File: src/rtl/sipo_pkg.sv
// sipo_pkg: shared definitions for the serial-in parallel-out receiver.
//   state_t    - receiver FSM states (IDLE/RECV/HOLD)
//   DEFAULT_*  - default word width and bit-counter width
//   frame_len  - strobes per frame: WIDTH, or WIDTH+1 with trailing parity
// Optional feature macro: SIPO_PARITY_EN (adds an even-parity bit per frame).
package sipo_pkg;

    typedef enum logic [1:0] {
        IDLE = 2'd0,
        RECV = 2'd1,
        HOLD = 2'd2
    } state_t;

    localparam int unsigned DEFAULT_WIDTH = 4;
    localparam int unsigned DEFAULT_CNT_W = 5;

    function automatic int unsigned frame_len(input int unsigned width);
`ifdef SIPO_PARITY_EN
        return width + 1;
`else
        return width;
`endif
    endfunction

endpackage

File: src/rtl/sipo_receiver_if.sv
// sipo_receiver_if: link-side strobes and downstream word handshake.
//   start_c, shift_c, serial_in - serial link strobes and data bit
//   data_ready                  - downstream accepts data_out
//   data_out, data_valid        - reassembled word and its valid flag
//   busy, overrun               - frame in progress / sticky lost-frame flag
//   parity_err                  - only with SIPO_PARITY_EN
// Modports: master = link + downstream side, slave = receiver.
interface sipo_receiver_if
    import sipo_pkg::*;
#(
    parameter int unsigned WIDTH = DEFAULT_WIDTH
);
    logic             start_c;
    logic             shift_c;
    logic             serial_in;
    logic             data_ready;
    logic [WIDTH-1:0] data_out;
    logic             data_valid;
    logic             busy;
    logic             overrun;
`ifdef SIPO_PARITY_EN
    logic             parity_err;
`endif

    modport master (
        output start_c, shift_c, serial_in, data_ready,
`ifdef SIPO_PARITY_EN
        input  parity_err,
`endif
        input  data_out, data_valid, busy, overrun
    );

    modport slave (
        input  start_c, shift_c, serial_in, data_ready,
`ifdef SIPO_PARITY_EN
        output parity_err,
`endif
        output data_out, data_valid, busy, overrun
    );

endinterface

File: src/rtl/sipo_bit_counter.sv
// sipo_bit_counter: counts sampled bits within a frame.
//   clk, rst_n - clock, async active-low reset
//   load_i     - frame start: count becomes 1
//   inc_i      - next bit: count + 1, saturating
//   done_o     - the bit sampled on this edge completes the frame
module sipo_bit_counter
    import sipo_pkg::*;
#(
    parameter int unsigned CNT_W     = DEFAULT_CNT_W,
    parameter int unsigned FRAME_LEN = DEFAULT_WIDTH
) (
    input  logic clk,
    input  logic rst_n,
    input  logic load_i,
    input  logic inc_i,
    output logic done_o
);

    logic [CNT_W-1:0] count_q;
    logic [CNT_W-1:0] count_d;

    always_comb begin
        count_d = count_q;
        if (load_i) begin
            count_d = CNT_W'(1);
        end else if (inc_i && (count_q != '1)) begin
            count_d = count_q + CNT_W'(1);
        end
    end

    always_ff @(posedge clk or negedge rst_n) begin
        if (!rst_n) begin
            count_q <= '0;
        end else begin
            count_q <= count_d;
        end
    end

    // Looks at the value being stored so the parent can capture the word
    // on the same edge that samples the final bit.
    assign done_o = (load_i || inc_i) && (count_d == CNT_W'(FRAME_LEN));

endmodule

File: src/rtl/sipo_receiver.sv
// sipo_receiver: rebuilds WIDTH-bit words (MSB first) from a serial link and
// presents them with a valid/ready handshake.
//   clk, rst_n - clock, async active-low reset
//   bus        - sipo_receiver_if.slave (strobes, serial_in, data_ready in;
//                data_out, data_valid, busy, overrun [, parity_err] out)
// Optional feature macro: SIPO_PARITY_EN - frame carries a trailing even
// parity bit; parity_err is registered alongside data_out.
module sipo_receiver
    import sipo_pkg::*;
#(
    parameter int unsigned WIDTH = DEFAULT_WIDTH,
    parameter int unsigned CNT_W = DEFAULT_CNT_W
) (
    input  logic                 clk,
    input  logic                 rst_n,
    sipo_receiver_if.slave       bus
);

    localparam int unsigned FRAME_LEN = frame_len(WIDTH);

    state_t           state_q, state_d;
    logic [WIDTH-1:0] sreg_q, sreg_d;
    logic [WIDTH-1:0] dout_q, dout_d;
    logic             overrun_q, overrun_d;
`ifdef SIPO_PARITY_EN
    logic             perr_q, perr_d;
`endif

    logic accept_start;
    logic shift_ok;
    logic sample;
    logic done;

    // A start in HOLD only counts when the held word is consumed that cycle.
    assign accept_start = bus.start_c && ((state_q != HOLD) || bus.data_ready);
    assign shift_ok     = bus.shift_c && !bus.start_c && (state_q == RECV);
    assign sample       = accept_start || shift_ok;

    sipo_bit_counter #(
        .CNT_W     (CNT_W),
        .FRAME_LEN (FRAME_LEN)
    ) u_bit_counter (
        .clk    (clk),
        .rst_n  (rst_n),
        .load_i (accept_start),
        .inc_i  (shift_ok),
        .done_o (done)
    );

    always_comb begin
        state_d   = state_q;
        sreg_d    = sreg_q;
        dout_d    = dout_q;
        overrun_d = overrun_q;
`ifdef SIPO_PARITY_EN
        perr_d    = perr_q;
`endif

        case (state_q)
            IDLE: begin
                if (accept_start) state_d = RECV;
            end
            RECV: begin
                state_d = RECV;
            end
            HOLD: begin
                if (bus.data_ready) begin
                    state_d = accept_start ? RECV : IDLE;
                end else if (bus.start_c) begin
                    overrun_d = 1'b1;
                end
            end
            default: state_d = IDLE;
        endcase

        if (sample) begin
`ifdef SIPO_PARITY_EN
            // The parity bit is not shifted in; the data bits are already
            // complete in sreg when it arrives.
            if (done) begin
                state_d = HOLD;
                dout_d  = sreg_q;
                perr_d  = ^{sreg_q, bus.serial_in};
            end else begin
                sreg_d = WIDTH'({sreg_q, bus.serial_in});
            end
`else
            sreg_d = WIDTH'({sreg_q, bus.serial_in});
            if (done) begin
                state_d = HOLD;
                dout_d  = WIDTH'({sreg_q, bus.serial_in});
            end
`endif
        end
    end

    always_ff @(posedge clk or negedge rst_n) begin
        if (!rst_n) begin
            state_q   <= IDLE;
            sreg_q    <= '0;
            dout_q    <= '0;
            overrun_q <= 1'b0;
`ifdef SIPO_PARITY_EN
            perr_q    <= 1'b0;
`endif
        end else begin
            state_q   <= state_d;
            sreg_q    <= sreg_d;
            dout_q    <= dout_d;
            overrun_q <= overrun_d;
`ifdef SIPO_PARITY_EN
            perr_q    <= perr_d;
`endif
        end
    end

    assign bus.data_out   = dout_q;
    assign bus.data_valid = (state_q == HOLD);
    assign bus.busy       = (state_q == RECV);
    assign bus.overrun    = overrun_q;
`ifdef SIPO_PARITY_EN
    assign bus.parity_err = perr_q;
`endif

endmodule

File: src/flat_wrapper.sv
// flat-port wrapper written by rule: the top's interface ports become plain ports
module sipo_receiver_flat import sipo_pkg::*;
#(
    parameter int unsigned WIDTH = DEFAULT_WIDTH,
    parameter int unsigned CNT_W = DEFAULT_CNT_W
)
  (clk, rst_n, bus_start_c, bus_shift_c, bus_serial_in, bus_data_ready, bus_data_out, bus_data_valid, bus_busy, bus_overrun);
  sipo_receiver_if #(.WIDTH(WIDTH)) bus_i ();
  input  logic clk;
  input  logic rst_n;
  input wire logic [$bits(bus_i.start_c)-1:0] bus_start_c;
  input wire logic [$bits(bus_i.shift_c)-1:0] bus_shift_c;
  input wire logic [$bits(bus_i.serial_in)-1:0] bus_serial_in;
  input wire logic [$bits(bus_i.data_ready)-1:0] bus_data_ready;
  output wire logic [$bits(bus_i.data_out)-1:0] bus_data_out;
  output wire logic [$bits(bus_i.data_valid)-1:0] bus_data_valid;
  output wire logic [$bits(bus_i.busy)-1:0] bus_busy;
  output wire logic [$bits(bus_i.overrun)-1:0] bus_overrun;
  assign bus_i.start_c = bus_start_c;
  assign bus_i.shift_c = bus_shift_c;
  assign bus_i.serial_in = bus_serial_in;
  assign bus_i.data_ready = bus_data_ready;
  assign bus_data_out = bus_i.data_out;
  assign bus_data_valid = bus_i.data_valid;
  assign bus_busy = bus_i.busy;
  assign bus_overrun = bus_i.overrun;
  sipo_receiver #(.WIDTH(WIDTH), .CNT_W(CNT_W)) u_core (.clk(clk), .rst_n(rst_n), .bus(bus_i));
endmodule
File: config.mk
export PLATFORM = asap7
export DESIGN_NAME = sipo_receiver_flat
export DESIGN_NICKNAME = d
export VERILOG_FILES = /design/src/rtl/sipo_pkg.sv /design/src/rtl/sipo_receiver_if.sv /design/src/rtl/sipo_bit_counter.sv /design/src/rtl/sipo_receiver.sv /design/src/flat_wrapper.sv
export SDC_FILE = /design/constraint.sdc
export NUM_CORES = 1
export LEC_CHECK = 0
export BUFFER_PORTS_ARGS = -buffer_cell BUFx4_ASAP7_75t_R
export CAP_MARGIN = 5
export CORE_ASPECT_RATIO = 1.5
export CORE_MARGIN = 3
export CORE_UTILIZATION = 46
export CORNER = TC
export CTS_BUF_LIST = BUFx4_ASAP7_75t_R BUFx8_ASAP7_75t_R BUFx16f_ASAP7_75t_R
export DETAILED_ROUTE_END_ITERATION = 10
export GPL_TIMING_DRIVEN = 0
export MAX_ROUTING_LAYER = M5
export PLACE_DENSITY = 0.69
export SYNTH_ARGS = -nofsm -noshare
export SYNTH_HDL_FRONTEND = slang
export SYNTH_SLANG_ARGS = --single-unit
File: constraint.sdc
# times in ps, capacitances in fF
create_clock -name clk -period 395 [get_ports clk]
set_input_delay 79 -clock clk [delete_from_list [all_inputs] [get_ports clk]]
set_output_delay 79 -clock clk [all_outputs]
set_load 3 [all_outputs]
==> results of run 1 <==
==> critical path, stage by stage, from the launching register on <==
cell and delay, ps:
DFFASRHQNx1 68, INVx1 25, OR3x1 33, BUFx3 26
AO32x1 38, OA211x2 44, NAND2x2 26, OA211x2 31
==> kinds of logic (layout without fill, tap and decap cells) <==
kind of cell / Yosys count / in the layout / synth area share, %
other: 1 / 15 / 0.389
buffers and inverters: 16 / 31 / 8.43
AND/OR/NAND/NOR: 25 / 25 / 21.1
AO/OA/AOI/OAI: 20 / 20 / 19.5
flip-flops: 15 / 15 / 50.6
==> sequential cells by signal, summed over array words and instances (netlist names) <==
name                          flops
u_core.sreg_q                     3
u_core.state_q                    2
u_core.u_bit_counter.count_q      5
u_core.bus.overrun                1
u_core.bus.data_out               4
==> layout make-up <==
class,instances,area [sq um]
clock buffers,4,0.408
fillers,125,8.05
well taps,42,1.22
repair buffers,11,1.12
plain buffers,3,0.379
inverters,13,0.569
flip-flops and latches,15,5.69
tie cells,15,0.656
multi-input cells,45,4.56
==> placed cells by master, fill, tap and decap left out, types with 3 or more instances in the layout <==
cell,n
NAND2x1,4
DFFASRHQNx1,15
AND3x1,6
AOI21x1,5
OA211x2,3
AND2x2,3
TIEHIx1,15
BUFx4,15
INVx1,13
NOR2x1,3
AO21x1,5
==> how the worst max path moves through the flow <==
stage	startpoint	endpoint	slack, ps	cells after the start
floorplan	bus_start_c	u_core.state_q[0]	95	7
global placement	bus_shift_c	u_core.state_q[0]	73	8
detailed placement	bus_shift_c	u_core.state_q[0]	73	8
CTS	u_core.state_q[1]	u_core.state_q[0]	87	7
global route	u_core.state_q[1]	u_core.state_q[0]	77	7
finish	u_core.state_q[0]	u_core.state_q[0]	86	7
==> layer usage <==
| metal | vias to the layer above | track usage, % | share of wire [%] |
|---|---|---|---|
| M6 | 0 | - | 0 |
| M4 | 10 | 1.14 | 9.9 |
| M7 | - | - | 0 |
| M5 | 0 | 1.11 | 3.3 |
| M2 | 414 | 4.57 | 39 |
| M1 | 303 | - | - |
| M3 | 39 | 4.05 | 47 |
==> power groups by stage <==
stage          combinational, uW  clock, uW  sequential (uW)
6_report                    27.6       32.0             46.3
5_1_grt                     29.1       33.6             46.7
4_1_cts                     28.1       32.6             46.3
3_5_place_dp                27.9          0             47.3
3_3_place_gp                27.8          0             47.1
2_1_floorplan               18.4          0             46.8
==> through the flow <==
step,cell area [sq um],std cells,util [%]
after floorplan,11.9,91,-
after global placement,14.2,144,62.7
after detailed placement,14.2,144,62.7
after CTS,14.6,148,64.5
after global routing,14.6,148,64.5
final,14.6,148,64.5
==> impl_results.html, run 1 <==
<table>
<tr><th>Metric</th><th>Value</th></tr>
<tr><th colspan="2">Logic synthesis</th></tr>
<tr><td>Top-count cell post-synth</td><td>DFFASRHQNx1</td></tr>
<tr><td>Cell types with the largest area share after synthesis</td><td>DFFASRHQNx1 51%, AOI21x1 5.2%, INVx1 5.1%</td></tr>
<tr><td>Synth cell types</td><td>23</td></tr>
<tr><td>Ranking of synthesized cells by instance count</td><td>15 x DFFASRHQNx1, 13 x INVx1, 6 x AND3x1</td></tr>
<tr><td>Share of synthesized area occupied by flip-flops and latches</td><td>50.6%</td></tr>
<tr><td>Primary FF master, synth</td><td>DFFASRHQNx1</td></tr>
<tr><td>Gate Count Post-Synth</td><td>77</td></tr>
<tr><td>Leading area contributor after synthesis</td><td>DFFASRHQNx1</td></tr>
<tr><td>Flops &amp; latches, synth</td><td>15</td></tr>
<tr><td>Asr flop ratio synth</td><td>between 90% and 100%</td></tr>
<tr><td>Mapped Area</td><td>about 11 sq um</td></tr>
<tr><td>Number of warnings issued by yosys</td><td>1</td></tr>
<tr><td>Fraction of post-synthesis cell area in the top cell type by area</td><td>between 50 and 60%</td></tr>
<tr><td>Syn avg cell area</td><td>roughly 0.15 sq um</td></tr>
<tr><th colspan="2">Timing</th></tr>
<tr><td>Maximum clock skew at final layout</td><td>1.96 ps</td></tr>
<tr><td>Worst Hold Slack</td><td>29.1 ps</td></tr>
<tr><td>Final worst path period need</td><td>roughly 300 ps</td></tr>
<tr><td>Number of setup violations in the final report</td><td>0</td></tr>
<tr><td>Unrepaired setup endpoints after global routing</td><td>false</td></tr>
<tr><td>Tightest Pin Transition</td><td>approximately 48 ps</td></tr>
<tr><td>Worst slew margin</td><td>85.1%</td></tr>
<tr><td>Final hold viol count</td><td>0</td></tr>
<tr><td>Final worst-path setup slack</td><td>~86 ps</td></tr>
<tr><td>Part of the cycle the worst path needs</td><td>78.1%</td></tr>
<tr><td>Max Freq</td><td>between 3000 and 4000 MHz</td></tr>
<tr><td>Max-slew violation total from the final report</td><td>0</td></tr>
<tr><td>Summed negative setup slack over all endpoints</td><td>0 ps</td></tr>
<tr><th colspan="2">Placed design</th></tr>
<tr><td>Count of buffers from port buffering</td><td>11</td></tr>
<tr><td>Final HPWL DP</td><td>roughly 170 um</td></tr>
<tr><td>Global placement routability congestion</td><td>0.546</td></tr>
<tr><td>Worst-case setup slack after placement</td><td>approximately 73 ps</td></tr>
<tr><th colspan="2">Routing</th></tr>
<tr><td>Iteration-0 DRC Markers</td><td>9</td></tr>
<tr><td>Detailed-route vias per instance</td><td>a little over 5</td></tr>
<tr><td>Remaining DRCs</td><td>0</td></tr>
<tr><td>Total M3 wirelength after detailed routing</td><td>101 um</td></tr>
<tr><td>DR WL M4</td><td>21 um</td></tr>
<tr><td>Routed wire length</td><td>roughly 210 um</td></tr>
<tr><td>Pre-Repair DR Iteration Count</td><td>2</td></tr>
<tr><td>Vias after detailed routing</td><td>~770</td></tr>
<tr><td>Detailed-routing wirelength on M2</td><td>approximately 83 um</td></tr>
<tr><td>Wire length per cell after detailed routing</td><td>1.44 um</td></tr>
<tr><td>Antenna Nets Post-Route</td><td>0</td></tr>
<tr><th colspan="2">Power</th></tr>
<tr><td>Clock share of power</td><td>slightly above 30%</td></tr>
<tr><td>Part of the total power dissipated in combinational logic</td><td>between 20% and 30%</td></tr>
<tr><td>Sw Share</td><td>between 30% and 40%</td></tr>
<tr><td>Sequential share of power</td><td>43.7%</td></tr>
<tr><td>Total net switching power</td><td>approximately 32 uW</td></tr>
<tr><td>Maximum ir drop on the vdd rail</td><td>about 2.0 mV</td></tr>
<tr><td>Leakage power figure</td><td>between 0.01 and 0.015 uW</td></tr>
<tr><td>Internal portion of total power</td><td>around 74 uW</td></tr>
<tr><td>Pwr/cell area</td><td>between 7000 and 8000 nW/um^2</td></tr>
<tr><td>Total chip power</td><td>106 uW</td></tr>
<tr><th colspan="2">CTS</th></tr>
<tr><td>TritonCTS clock tree</td><td>done</td></tr>
<tr><td>Source-to-sink clock delay at the later pin of the worst-skew pair</td><td>around 49 ps</td></tr>
<tr><td>H-tree levels</td><td>1</td></tr>
<tr><td>Cts-stage hold buffer count</td><td>0</td></tr>
<tr><td>Post-CTS sizing</td><td>0</td></tr>
<tr><td>Count of clock tree sinks</td><td>15</td></tr>
<tr><td>Post-CTS Setup Bufs</td><td>0</td></tr>
<tr><td>CTS Buf Count</td><td>3</td></tr>
<tr><td>Clk buf depth</td><td>2</td></tr>
<tr><td>Cell at the root of the clock tree</td><td>BUFx4</td></tr>
<tr><td>Clock slew at reported path FFs</td><td>between 15 and 20 ps</td></tr>
<tr><th colspan="2">Worst setup path</th></tr>
<tr><td>Capture instance of the worst register-to-register path</td><td>u_core.state_q[0]</td></tr>
<tr><td>Crit path DAT</td><td>~340 ps</td></tr>
<tr><td>Reg-to-reg setup timing slack</td><td>86 ps</td></tr>
<tr><td>R2r worst-path depth</td><td>7</td></tr>
<tr><td>Reg-to-reg startpoint</td><td>u_core.state_q[0]</td></tr>
<tr><td>Category of the worst setup path capture point</td><td>flop</td></tr>
<tr><td>Crit path required time</td><td>roughly 430 ps</td></tr>
<tr><td>Crit path kind</td><td>flop to flop</td></tr>
<tr><td>Sort of element at the start of the critical path</td><td>flop</td></tr>
<tr><td>Max FO, Critical Path</td><td>7</td></tr>
<tr><th colspan="2">GRT</th></tr>
<tr><td>Sum of overflow across all layers after global routing</td><td>0</td></tr>
<tr><td>Via count of the first global-routing pass</td><td>roughly 760</td></tr>
<tr><td>Wire length of the first global-routing pass</td><td>340 um</td></tr>
<tr><td>Pin count of the biggest net entering global routing</td><td>16</td></tr>
<tr><td>Total global routing track utilization</td><td>2.88%</td></tr>
<tr><th colspan="2">Job</th></tr>
<tr><td>Max Cap Viol</td><td>0</td></tr>
<tr><th colspan="2">Floorplanning</th></tr>
<tr><td># rows</td><td>21</td></tr>
<tr><td>Vertical extent of the die</td><td>between 10 and 15 um</td></tr>
<tr><td>I/O pins</td><td>13</td></tr>
<tr><td>Die Footprint</td><td>121 sq um</td></tr>
<tr><td>Area of the core</td><td>22.7 sq um</td></tr>
<tr><td>Initial standard-cell utilization of the core</td><td>between 40% and 50%</td></tr>
<tr><td>Die boundary width</td><td>roughly 10 um</td></tr>
<tr><th colspan="2">Cells and area</th></tr>
<tr><td>Number of antenna cells inserted</td><td>0</td></tr>
<tr><td>Area growth from synthesis to final layout</td><td>30.0%</td></tr>
<tr><td>Share of layout cells above drive strength 1</td><td>between 20 and 30%</td></tr>
<tr><td>Nets@finish</td><td>about 110</td></tr>
<tr><th colspan="2">Outcome</th></tr>
<tr><td>Status</td><td>finished, final reports clean</td></tr>
<tr><th colspan="2">Hold path</th></tr>
<tr><td>Path type of the worst min-delay path</td><td>input port to asynchronous set/reset pin</td></tr>
</table>
Note: power is estimated with default switching activity, not from simulation.
==> run 2, diff against run 1 <==
Clock period 395 ps to 301 ps, I/O delays scaled along.
==> run 2 against run 1 <==
  * Count of clock-buffer cells in the layout stayed put
  * Flip-flop and latch count stayed put
  * Sequential share of layout area is 0.84 points lower
  * Final cell count is 2.0% higher
  * Global-route usage hardly changed
  * Critical endpoint unchanged
  * Register-to-register slack worse by 72 ps
==> impl_results.html, run 2 (synthesized netlist as in run 1, its figures left out) <==
<table>
<tr><th>Metric</th><th>Value</th></tr>
<tr><th colspan="2">Worst setup path</th></tr>
<tr><td>Sort of element at the start of the critical path</td><td>flop</td></tr>
<tr><td>Max FO, Critical Path</td><td>7</td></tr>
<tr><td>Capture instance of the worst register-to-register path</td><td>u_core.state_q[0]</td></tr>
<tr><td>Category of the worst setup path capture point</td><td>flop</td></tr>
<tr><td>Reg-to-reg startpoint</td><td>u_core.state_q[0]</td></tr>
<tr><td>Crit path kind</td><td>flop to flop</td></tr>
<tr><td>R2r worst-path depth</td><td>7</td></tr>
<tr><td>Crit path required time</td><td>336 ps</td></tr>
<tr><td>Reg-to-reg setup timing slack</td><td>~14 ps</td></tr>
<tr><td>Crit path DAT</td><td>about 320 ps</td></tr>
<tr><th colspan="2">Routing</th></tr>
<tr><td>Iteration-0 DRC Markers</td><td>18</td></tr>
<tr><td>Vias after detailed routing</td><td>781</td></tr>
<tr><td>Pre-Repair DR Iteration Count</td><td>2</td></tr>
<tr><td>Remaining DRCs</td><td>0</td></tr>
<tr><td>Antenna Nets Post-Route</td><td>0</td></tr>
<tr><td>Uppermost signal routing layer after detailed routing</td><td>M5</td></tr>
<tr><td>Total M3 wirelength after detailed routing</td><td>around 110 um</td></tr>
<tr><td>Routed wire length</td><td>220 um</td></tr>
<tr><td>Wire length per cell after detailed routing</td><td>about 1.5 um</td></tr>
<tr><td>Detailed-route vias per instance</td><td>roughly 5.2</td></tr>
<tr><td>DR WL M4</td><td>21 um</td></tr>
<tr><td>Detailed-routing wirelength on M2</td><td>roughly 84 um</td></tr>
<tr><th colspan="2">Floorplanning</th></tr>
<tr><td>Initial standard-cell utilization of the core</td><td>roughly half</td></tr>
<tr><td>Area of the core</td><td>22.7 sq um</td></tr>
<tr><td># rows</td><td>21</td></tr>
<tr><td>I/O pins</td><td>13</td></tr>
<tr><td>Die boundary width</td><td>10.0 um</td></tr>
<tr><td>Vertical extent of the die</td><td>~12 um</td></tr>
<tr><td>Die Footprint</td><td>~120 sq um</td></tr>
<tr><th colspan="2">Placed design</th></tr>
<tr><td>Worst-case setup slack after placement</td><td>-4.88 ps</td></tr>
<tr><td>Global placement routability congestion</td><td>~0.55</td></tr>
<tr><td>Final HPWL DP</td><td>173 um</td></tr>
<tr><td>Count of buffers from port buffering</td><td>11</td></tr>
<tr><th colspan="2">CTS</th></tr>
<tr><td>Cts-stage hold buffer count</td><td>0</td></tr>
<tr><td>H-tree levels</td><td>1</td></tr>
<tr><td>CTS Buf Count</td><td>3</td></tr>
<tr><td>Cell at the root of the clock tree</td><td>BUFx4</td></tr>
<tr><td>Post-CTS sizing</td><td>0</td></tr>
<tr><td>Count of clock tree sinks</td><td>15</td></tr>
<tr><td>Clk buf depth</td><td>2</td></tr>
<tr><td>Clock slew at reported path FFs</td><td>18 ps</td></tr>
<tr><td>TritonCTS clock tree</td><td>done</td></tr>
<tr><td>Source-to-sink clock delay at the later pin of the worst-skew pair</td><td>slightly below 50 ps</td></tr>
<tr><th colspan="2">Cells and area</th></tr>
<tr><td>Count of filler cells inserted in the layout</td><td>122</td></tr>
<tr><td>Util after Layout</td><td>around two thirds</td></tr>
<tr><td>Nets@finish</td><td>116</td></tr>
<tr><td>Largest register by flop count</td><td>u_core.u_bit_counter.count_q</td></tr>
<tr><td>Area growth from synthesis to final layout</td><td>32.8%</td></tr>
<tr><td>Number of antenna cells inserted</td><td>0</td></tr>
<tr><td>Share of layout cells above drive strength 1</td><td>~30%</td></tr>
<tr><td>Most used cells in the layout excluding fill and tap cells</td><td>15 x BUFx4, 15 x DFFASRHQNx1, 15 x TIEHIx1</td></tr>
<tr><td>Number of flip-flops in the largest register</td><td>5</td></tr>
<tr><th colspan="2">Power</th></tr>
<tr><td>Total chip power</td><td>140 uW</td></tr>
<tr><td>Maximum ir drop on the vdd rail</td><td>about 2.6 mV</td></tr>
<tr><td>Leakage power figure</td><td>~0.011 uW</td></tr>
<tr><td>Pwr/cell area</td><td>~9400 nW/um^2</td></tr>
<tr><th colspan="2">Timing</th></tr>
<tr><td>Final hold viol count</td><td>0</td></tr>
<tr><td>Final worst path period need</td><td>roughly 290 ps</td></tr>
<tr><td>Unrepaired setup endpoints after global routing</td><td>false</td></tr>
<tr><td>Part of the cycle the worst path needs</td><td>approximately 95%</td></tr>
<tr><td>Max Freq</td><td>approximately 3500 MHz</td></tr>
<tr><td>Tightest Pin Transition</td><td>48.1 ps</td></tr>
<tr><td>Worst slew margin</td><td>~85%</td></tr>
<tr><td>Summed negative setup slack over all endpoints</td><td>0 ps</td></tr>
<tr><td>Max-slew violation total from the final report</td><td>0</td></tr>
<tr><td>Final worst-path setup slack</td><td>about 14 ps</td></tr>
<tr><td>Number of setup violations in the final report</td><td>0</td></tr>
<tr><td>Maximum clock skew at final layout</td><td>approximately 2.0 ps</td></tr>
<tr><th colspan="2">GRT</th></tr>
<tr><td>Pin count of the biggest net entering global routing</td><td>16</td></tr>
<tr><td>Total global routing track utilization</td><td>under 10%</td></tr>
<tr><td>Sum of overflow across all layers after global routing</td><td>0</td></tr>
<tr><td>Wire length of the first global-routing pass</td><td>roughly 340 um</td></tr>
<tr><td>Via count of the first global-routing pass</td><td>around 770</td></tr>
<tr><th colspan="2">Job</th></tr>
<tr><td>Max Cap Viol</td><td>0</td></tr>
<tr><th colspan="2">Outcome</th></tr>
<tr><td>Status</td><td>finished, final reports clean</td></tr>
<tr><th colspan="2">Hold path</th></tr>
<tr><td>Path type of the worst min-delay path</td><td>input port to asynchronous set/reset pin</td></tr>
</table>
## run 2: cell count changes in the layout (fill, tap and decap cells not counted), sizes merged
cell / before / now
BUF: 18 / 21
## run 2: worst max-delay path, stage by stage, from the launching register on
cell	delay [ps]
DFFASRHQNx1	61
INVx1	21
OR3x1	32
BUFx3	26
AO32x1	38
OA211x2	44
NAND2x2	19
OA211x2	29
## run 2: worst max path at each step
stage                      start                     end  slack, ps  depth (start not counted)
6_report       u_core.state_q[0]       u_core.state_q[0]         14                          7
4_1_cts        u_core.state_q[0]       u_core.state_q[0]          3                          7
5_1_grt        u_core.state_q[1]  u_core.bus.data_out[1]          8                          9
2_1_floorplan  u_core.state_q[1]       u_core.state_q[0]         12                          7
3_3_place_gp   u_core.state_q[1]       u_core.state_q[0]         -3                          7
3_5_place_dp   u_core.state_q[1]       u_core.state_q[0]         -5                          7
## run 2: final cells by class
class	count	area, sq um	share of cell area (%)
plain buffers	3	0.379	2.54
clock buffers	4	0.408	2.73
inverters	13	0.569	3.81
multi-input cells	45	4.56	30.6
flip-flops and latches	15	5.69	38.1
well taps	42	1.22	8.20
tie cells	15	0.656	4.39
repair buffers	14	1.44	9.67
## run 2: per-layer routing
| layer | up-vias | GRT usage, % |
|---|---|---|
| M1 | 309 | - |
| M2 | 425 | 4.57 |
| M3 | 38 | 4.10 |
| M4 | 9 | 1.14 |
| M5 | 0 | 1.11 |
| M6 | 0 | - |
| M7 | - | - |
## run 2: stage by stage
step / std cells / hold slack, ps / cell area, sq um
4_1_cts: 150 / 11.1 / 14.8
3_3_place_gp: 144 / 55.5 / 14.2
3_5_place_dp: 144 / 56.9 / 14.2
2_1_floorplan: 91 / 39.0 / 11.9
5_1_grt: 151 / 10.2 / 14.9
6_report: 151 / 10.4 / 14.9
## run 2: power breakdown
part / switching (uW) / internal [uW]
combinational: 18.7 / 18.4
clock: 18.2 / 23.8
sequential: 5.03 / 55.7
total: 41.9 / 97.9
## run 2: repair_timing
action,in CTS,in global routing
endpoints found under the setup margin,2,1
pin swaps,2,1
setup buffers,2,1
==> run 3, diff against run 2 <==
Settings changed: PLACE_DENSITY 0.69 to unset, PLACE_DENSITY_LB_ADDON set to 0.1.
Clock period 301 ps to 298 ps, I/O delays scaled along.
==> run 3 against run 2 <==
  * Via count is 0.26% lower
  * Cell area is 0.29% lower
  * Combinational power hardly changed
  * Worst setup slack worse by 4.6 ps
  * Clock skew is 0.72 ps higher
  * Sequential power is 0.8% higher
  * Die area stayed put
  * Core utilization is 0.19 points lower
  * Critical path type unchanged
  * Highest routed layer unchanged
==> impl_results.html, run 3 (synthesized netlist as in run 1, its figures left out) <==
<table>
<tr><th>Metric</th><th>Value</th></tr>
<tr><th colspan="2">Outcome</th></tr>
<tr><td>Status</td><td>finished, final reports clean</td></tr>
<tr><th colspan="2">Worst setup path</th></tr>
<tr><td>Cells along the critical path</td><td>INVx1 -&gt; OR3x1 -&gt; BUFx3 -&gt; AO32x1 -&gt; OA211x2 -&gt; NAND2x2 -&gt; OA211x2</td></tr>
<tr><td>Max FO, Critical Path</td><td>7</td></tr>
<tr><td>Reg-to-reg setup timing slack</td><td>10 ps</td></tr>
<tr><td>Crit path DAT</td><td>323 ps</td></tr>
<tr><td>Reg-to-reg startpoint</td><td>u_core.state_q[0]</td></tr>
<tr><td>Crit path required time</td><td>333 ps</td></tr>
<tr><td>Maximum single-stage delay on the critical path</td><td>62 ps</td></tr>
<tr><td>Most frequent cell on the critical path</td><td>OA211x2</td></tr>
<tr><td>R2r worst-path depth</td><td>7</td></tr>
<tr><td>Kind of cell adding the most delay to the critical path</td><td>compound AO/OA/AOI/OAI gates</td></tr>
<tr><td>Count of buffer and inverter cells on the critical path</td><td>2</td></tr>
<tr><td>Capture instance of the worst register-to-register path</td><td>u_core.state_q[0]</td></tr>
<tr><td>Category of the worst setup path capture point</td><td>flop</td></tr>
<tr><td>Crit path kind</td><td>flop to flop</td></tr>
<tr><td>Sort of element at the start of the critical path</td><td>flop</td></tr>
<tr><td>Critical-path cell with the highest stage delay</td><td>DFFASRHQNx1</td></tr>
<tr><th colspan="2">CTS</th></tr>
<tr><td>Post-CTS sizing</td><td>0</td></tr>
<tr><td>Cell at the root of the clock tree</td><td>BUFx4</td></tr>
<tr><td>H-tree levels</td><td>1</td></tr>
<tr><td>Clk buf depth</td><td>2</td></tr>
<tr><td>Count of clock tree sinks</td><td>15</td></tr>
<tr><td>Cts-stage hold buffer count</td><td>0</td></tr>
<tr><td>Clock slew at reported path FFs</td><td>around 19 ps</td></tr>
<tr><td>CTS Buf Count</td><td>3</td></tr>
<tr><td>TritonCTS clock tree</td><td>done</td></tr>
<tr><td>Source-to-sink clock delay at the later pin of the worst-skew pair</td><td>~50 ps</td></tr>
<tr><th colspan="2">Job</th></tr>
<tr><td>Max Cap Viol</td><td>0</td></tr>
<tr><th colspan="2">Cells and area</th></tr>
<tr><td>Util after Layout</td><td>65.7%</td></tr>
<tr><td>Cell area after layout</td><td>14.9 sq um</td></tr>
<tr><td>Most used cells in the layout excluding fill and tap cells</td><td>15 x DFFASRHQNx1, 15 x TIEHIx1, 14 x BUFx4</td></tr>
<tr><td>Share of layout cells above drive strength 1</td><td>~29%</td></tr>
<tr><td>Nets@finish</td><td>between 100 and 150</td></tr>
<tr><td>Largest register by flop count</td><td>u_core.u_bit_counter.count_q</td></tr>
<tr><td>Number of antenna cells inserted</td><td>0</td></tr>
<tr><td>Count of filler cells inserted in the layout</td><td>approximately 120</td></tr>
<tr><td>Area growth from synthesis to final layout</td><td>32.4%</td></tr>
<tr><td>Number of flip-flops in the largest register</td><td>5</td></tr>
<tr><th colspan="2">Routing</th></tr>
<tr><td>Wire length per cell after detailed routing</td><td>1.42 um</td></tr>
<tr><td>Remaining DRCs</td><td>0</td></tr>
<tr><td>Antenna Nets Post-Route</td><td>0</td></tr>
<tr><td>Total M3 wirelength after detailed routing</td><td>roughly 110 um</td></tr>
<tr><td>Pre-Repair DR Iteration Count</td><td>3</td></tr>
<tr><td>Routed wire length</td><td>215 um</td></tr>
<tr><td>Detailed-route vias per instance</td><td>a little over 5</td></tr>
<tr><td>Vias after detailed routing</td><td>779</td></tr>
<tr><td>Detailed-routing wirelength on M2</td><td>about 80 um</td></tr>
<tr><td>DR WL M4</td><td>approximately 22 um</td></tr>
<tr><td>Iteration-0 DRC Markers</td><td>24</td></tr>
<tr><th colspan="2">GRT</th></tr>
<tr><td>Wire length of the first global-routing pass</td><td>approximately 360 um</td></tr>
<tr><td>Sum of overflow across all layers after global routing</td><td>0</td></tr>
<tr><td>Total global routing track utilization</td><td>just under 3%</td></tr>
<tr><td>Pin count of the biggest net entering global routing</td><td>16</td></tr>
<tr><td>Via count of the first global-routing pass</td><td>~760</td></tr>
<tr><th colspan="2">Timing</th></tr>
<tr><td>Worst Hold Slack</td><td>8.42 ps</td></tr>
<tr><td>Worst slew margin</td><td>85.0%</td></tr>
<tr><td>Final worst path period need</td><td>a little under 300 ps</td></tr>
<tr><td>Final worst-path setup slack</td><td>between 9 and 10 ps</td></tr>
<tr><td>Maximum clock skew at final layout</td><td>approximately 2.7 ps</td></tr>
<tr><td>Max-slew violation total from the final report</td><td>0</td></tr>
<tr><td>Final hold viol count</td><td>0</td></tr>
<tr><td>Part of the cycle the worst path needs</td><td>a little over nine tenths</td></tr>
<tr><td>Number of setup violations in the final report</td><td>0</td></tr>
<tr><td>Tightest Pin Transition</td><td>48.0 ps</td></tr>
<tr><td>Unrepaired setup endpoints after global routing</td><td>false</td></tr>
<tr><td>Max Freq</td><td>between 3000 and 4000 MHz</td></tr>
<tr><th colspan="2">Floorplanning</th></tr>
<tr><td>I/O pins</td><td>13</td></tr>
<tr><td>Die Footprint</td><td>121 sq um</td></tr>
<tr><td>Die boundary width</td><td>about 10 um</td></tr>
<tr><td>Vertical extent of the die</td><td>approximately 12 um</td></tr>
<tr><td># rows</td><td>21</td></tr>
<tr><td>Initial standard-cell utilization of the core</td><td>about half</td></tr>
<tr><td>Area of the core</td><td>about 23 sq um</td></tr>
<tr><th colspan="2">Placed design</th></tr>
<tr><td>Global placement routability congestion</td><td>around 0.53</td></tr>
<tr><td>Post-DP Area</td><td>around 14 sq um</td></tr>
<tr><td>Final HPWL DP</td><td>about 170 um</td></tr>
<tr><td>Count of buffers from port buffering</td><td>11</td></tr>
<tr><td>Worst-case setup slack after placement</td><td>-10.9 ps</td></tr>
<tr><th colspan="2">Power</th></tr>
<tr><td>Internal portion of total power</td><td>93.8 uW</td></tr>
<tr><td>Total chip power</td><td>137 uW</td></tr>
<tr><td>Total net switching power</td><td>42.9 uW</td></tr>
<tr><td>Clock share of power</td><td>between 20 and 30%</td></tr>
<tr><td>Sw Share</td><td>between 30% and 40%</td></tr>
<tr><td>Leakage power figure</td><td>between 0.01 and 0.015 uW</td></tr>
<tr><td>Maximum ir drop on the vdd rail</td><td>approximately 2.8 mV</td></tr>
<tr><td>Part of the total power dissipated in combinational logic</td><td>between 20% and 30%</td></tr>
<tr><td>Sequential share of power</td><td>44.8%</td></tr>
<tr><td>Pwr/cell area</td><td>9180 nW/um^2</td></tr>
<tr><th colspan="2">Hold path</th></tr>
<tr><td>Path type of the worst min-delay path</td><td>input port to asynchronous set/reset pin</td></tr>
</table>
-- run 3: worst max-delay path by stage --
stage | startpoint | to | slack, ps | depth (start not counted)
after global routing | u_core.state_q[0] | u_core.bus.data_out[3] | 2 | 9
final | u_core.state_q[0] | u_core.state_q[0] | 10 | 7
after global placement | u_core.state_q[1] | u_core.state_q[0] | -6 | 7
after CTS | u_core.state_q[0] | u_core.state_q[0] | 3 | 7
after floorplan | u_core.state_q[1] | u_core.state_q[0] | 9 | 7
after detailed placement | u_core.state_q[1] | u_core.state_q[0] | -11 | 7
-- run 3: final cells by class --
type	count	area, sq um	share of cell area [%]
Sequential cell	15	5.69	38.2
Multi-Input combinational cell	45	4.56	30.7
Timing Repair Buffer	14	1.44	9.70
Tap cell	42	1.22	8.23
Tie cell	15	0.656	4.41
Inverter	13	0.569	3.82
Buffer	3	0.379	2.55
Clock buffer	3	0.306	2.06
Clock inverter	1	0.0583	0.392
-- run 3: metrics by stage --
step	setup TNS, ps	instances
floorplan	0	91
global placement	-6.02	144
detailed placement	-15.2	144
CTS	0	150
global route	0	151
finish	0	151
-- run 3: layer usage --
| metal | vias up | share of wire, % | global-route usage [%] |
|---|---|---|---|
| M5 | 0 | 2.8 | 0.782 |
| M4 | 9 | 10 | 1.38 |
| M2 | 421 | 36 | 4.40 |
| M6 | 0 | 0 | - |
| M3 | 40 | 50 | 4.47 |
| M7 | - | 0 | - |
| M1 | 309 | - | - |
-- run 3: what timing repair did --
item                                    CTS  global route
endpoints found under the setup margin    2             2
endpoints found under the hold margin     0             0
setup buffers                             2             1
gates cloned                              0             0
pin swaps                                 1             1
-- run 3: power groups by stage --
stage,Clock [uW],Combinational [uW],Sequential (uW)
finish,38.1,37.3,61.2
global route,40.8,39.5,61.6
CTS,38.7,37.9,61.2
detailed placement,0,37.0,62.6
global placement,0,36.9,62.5
floorplan,0,24.4,62.0
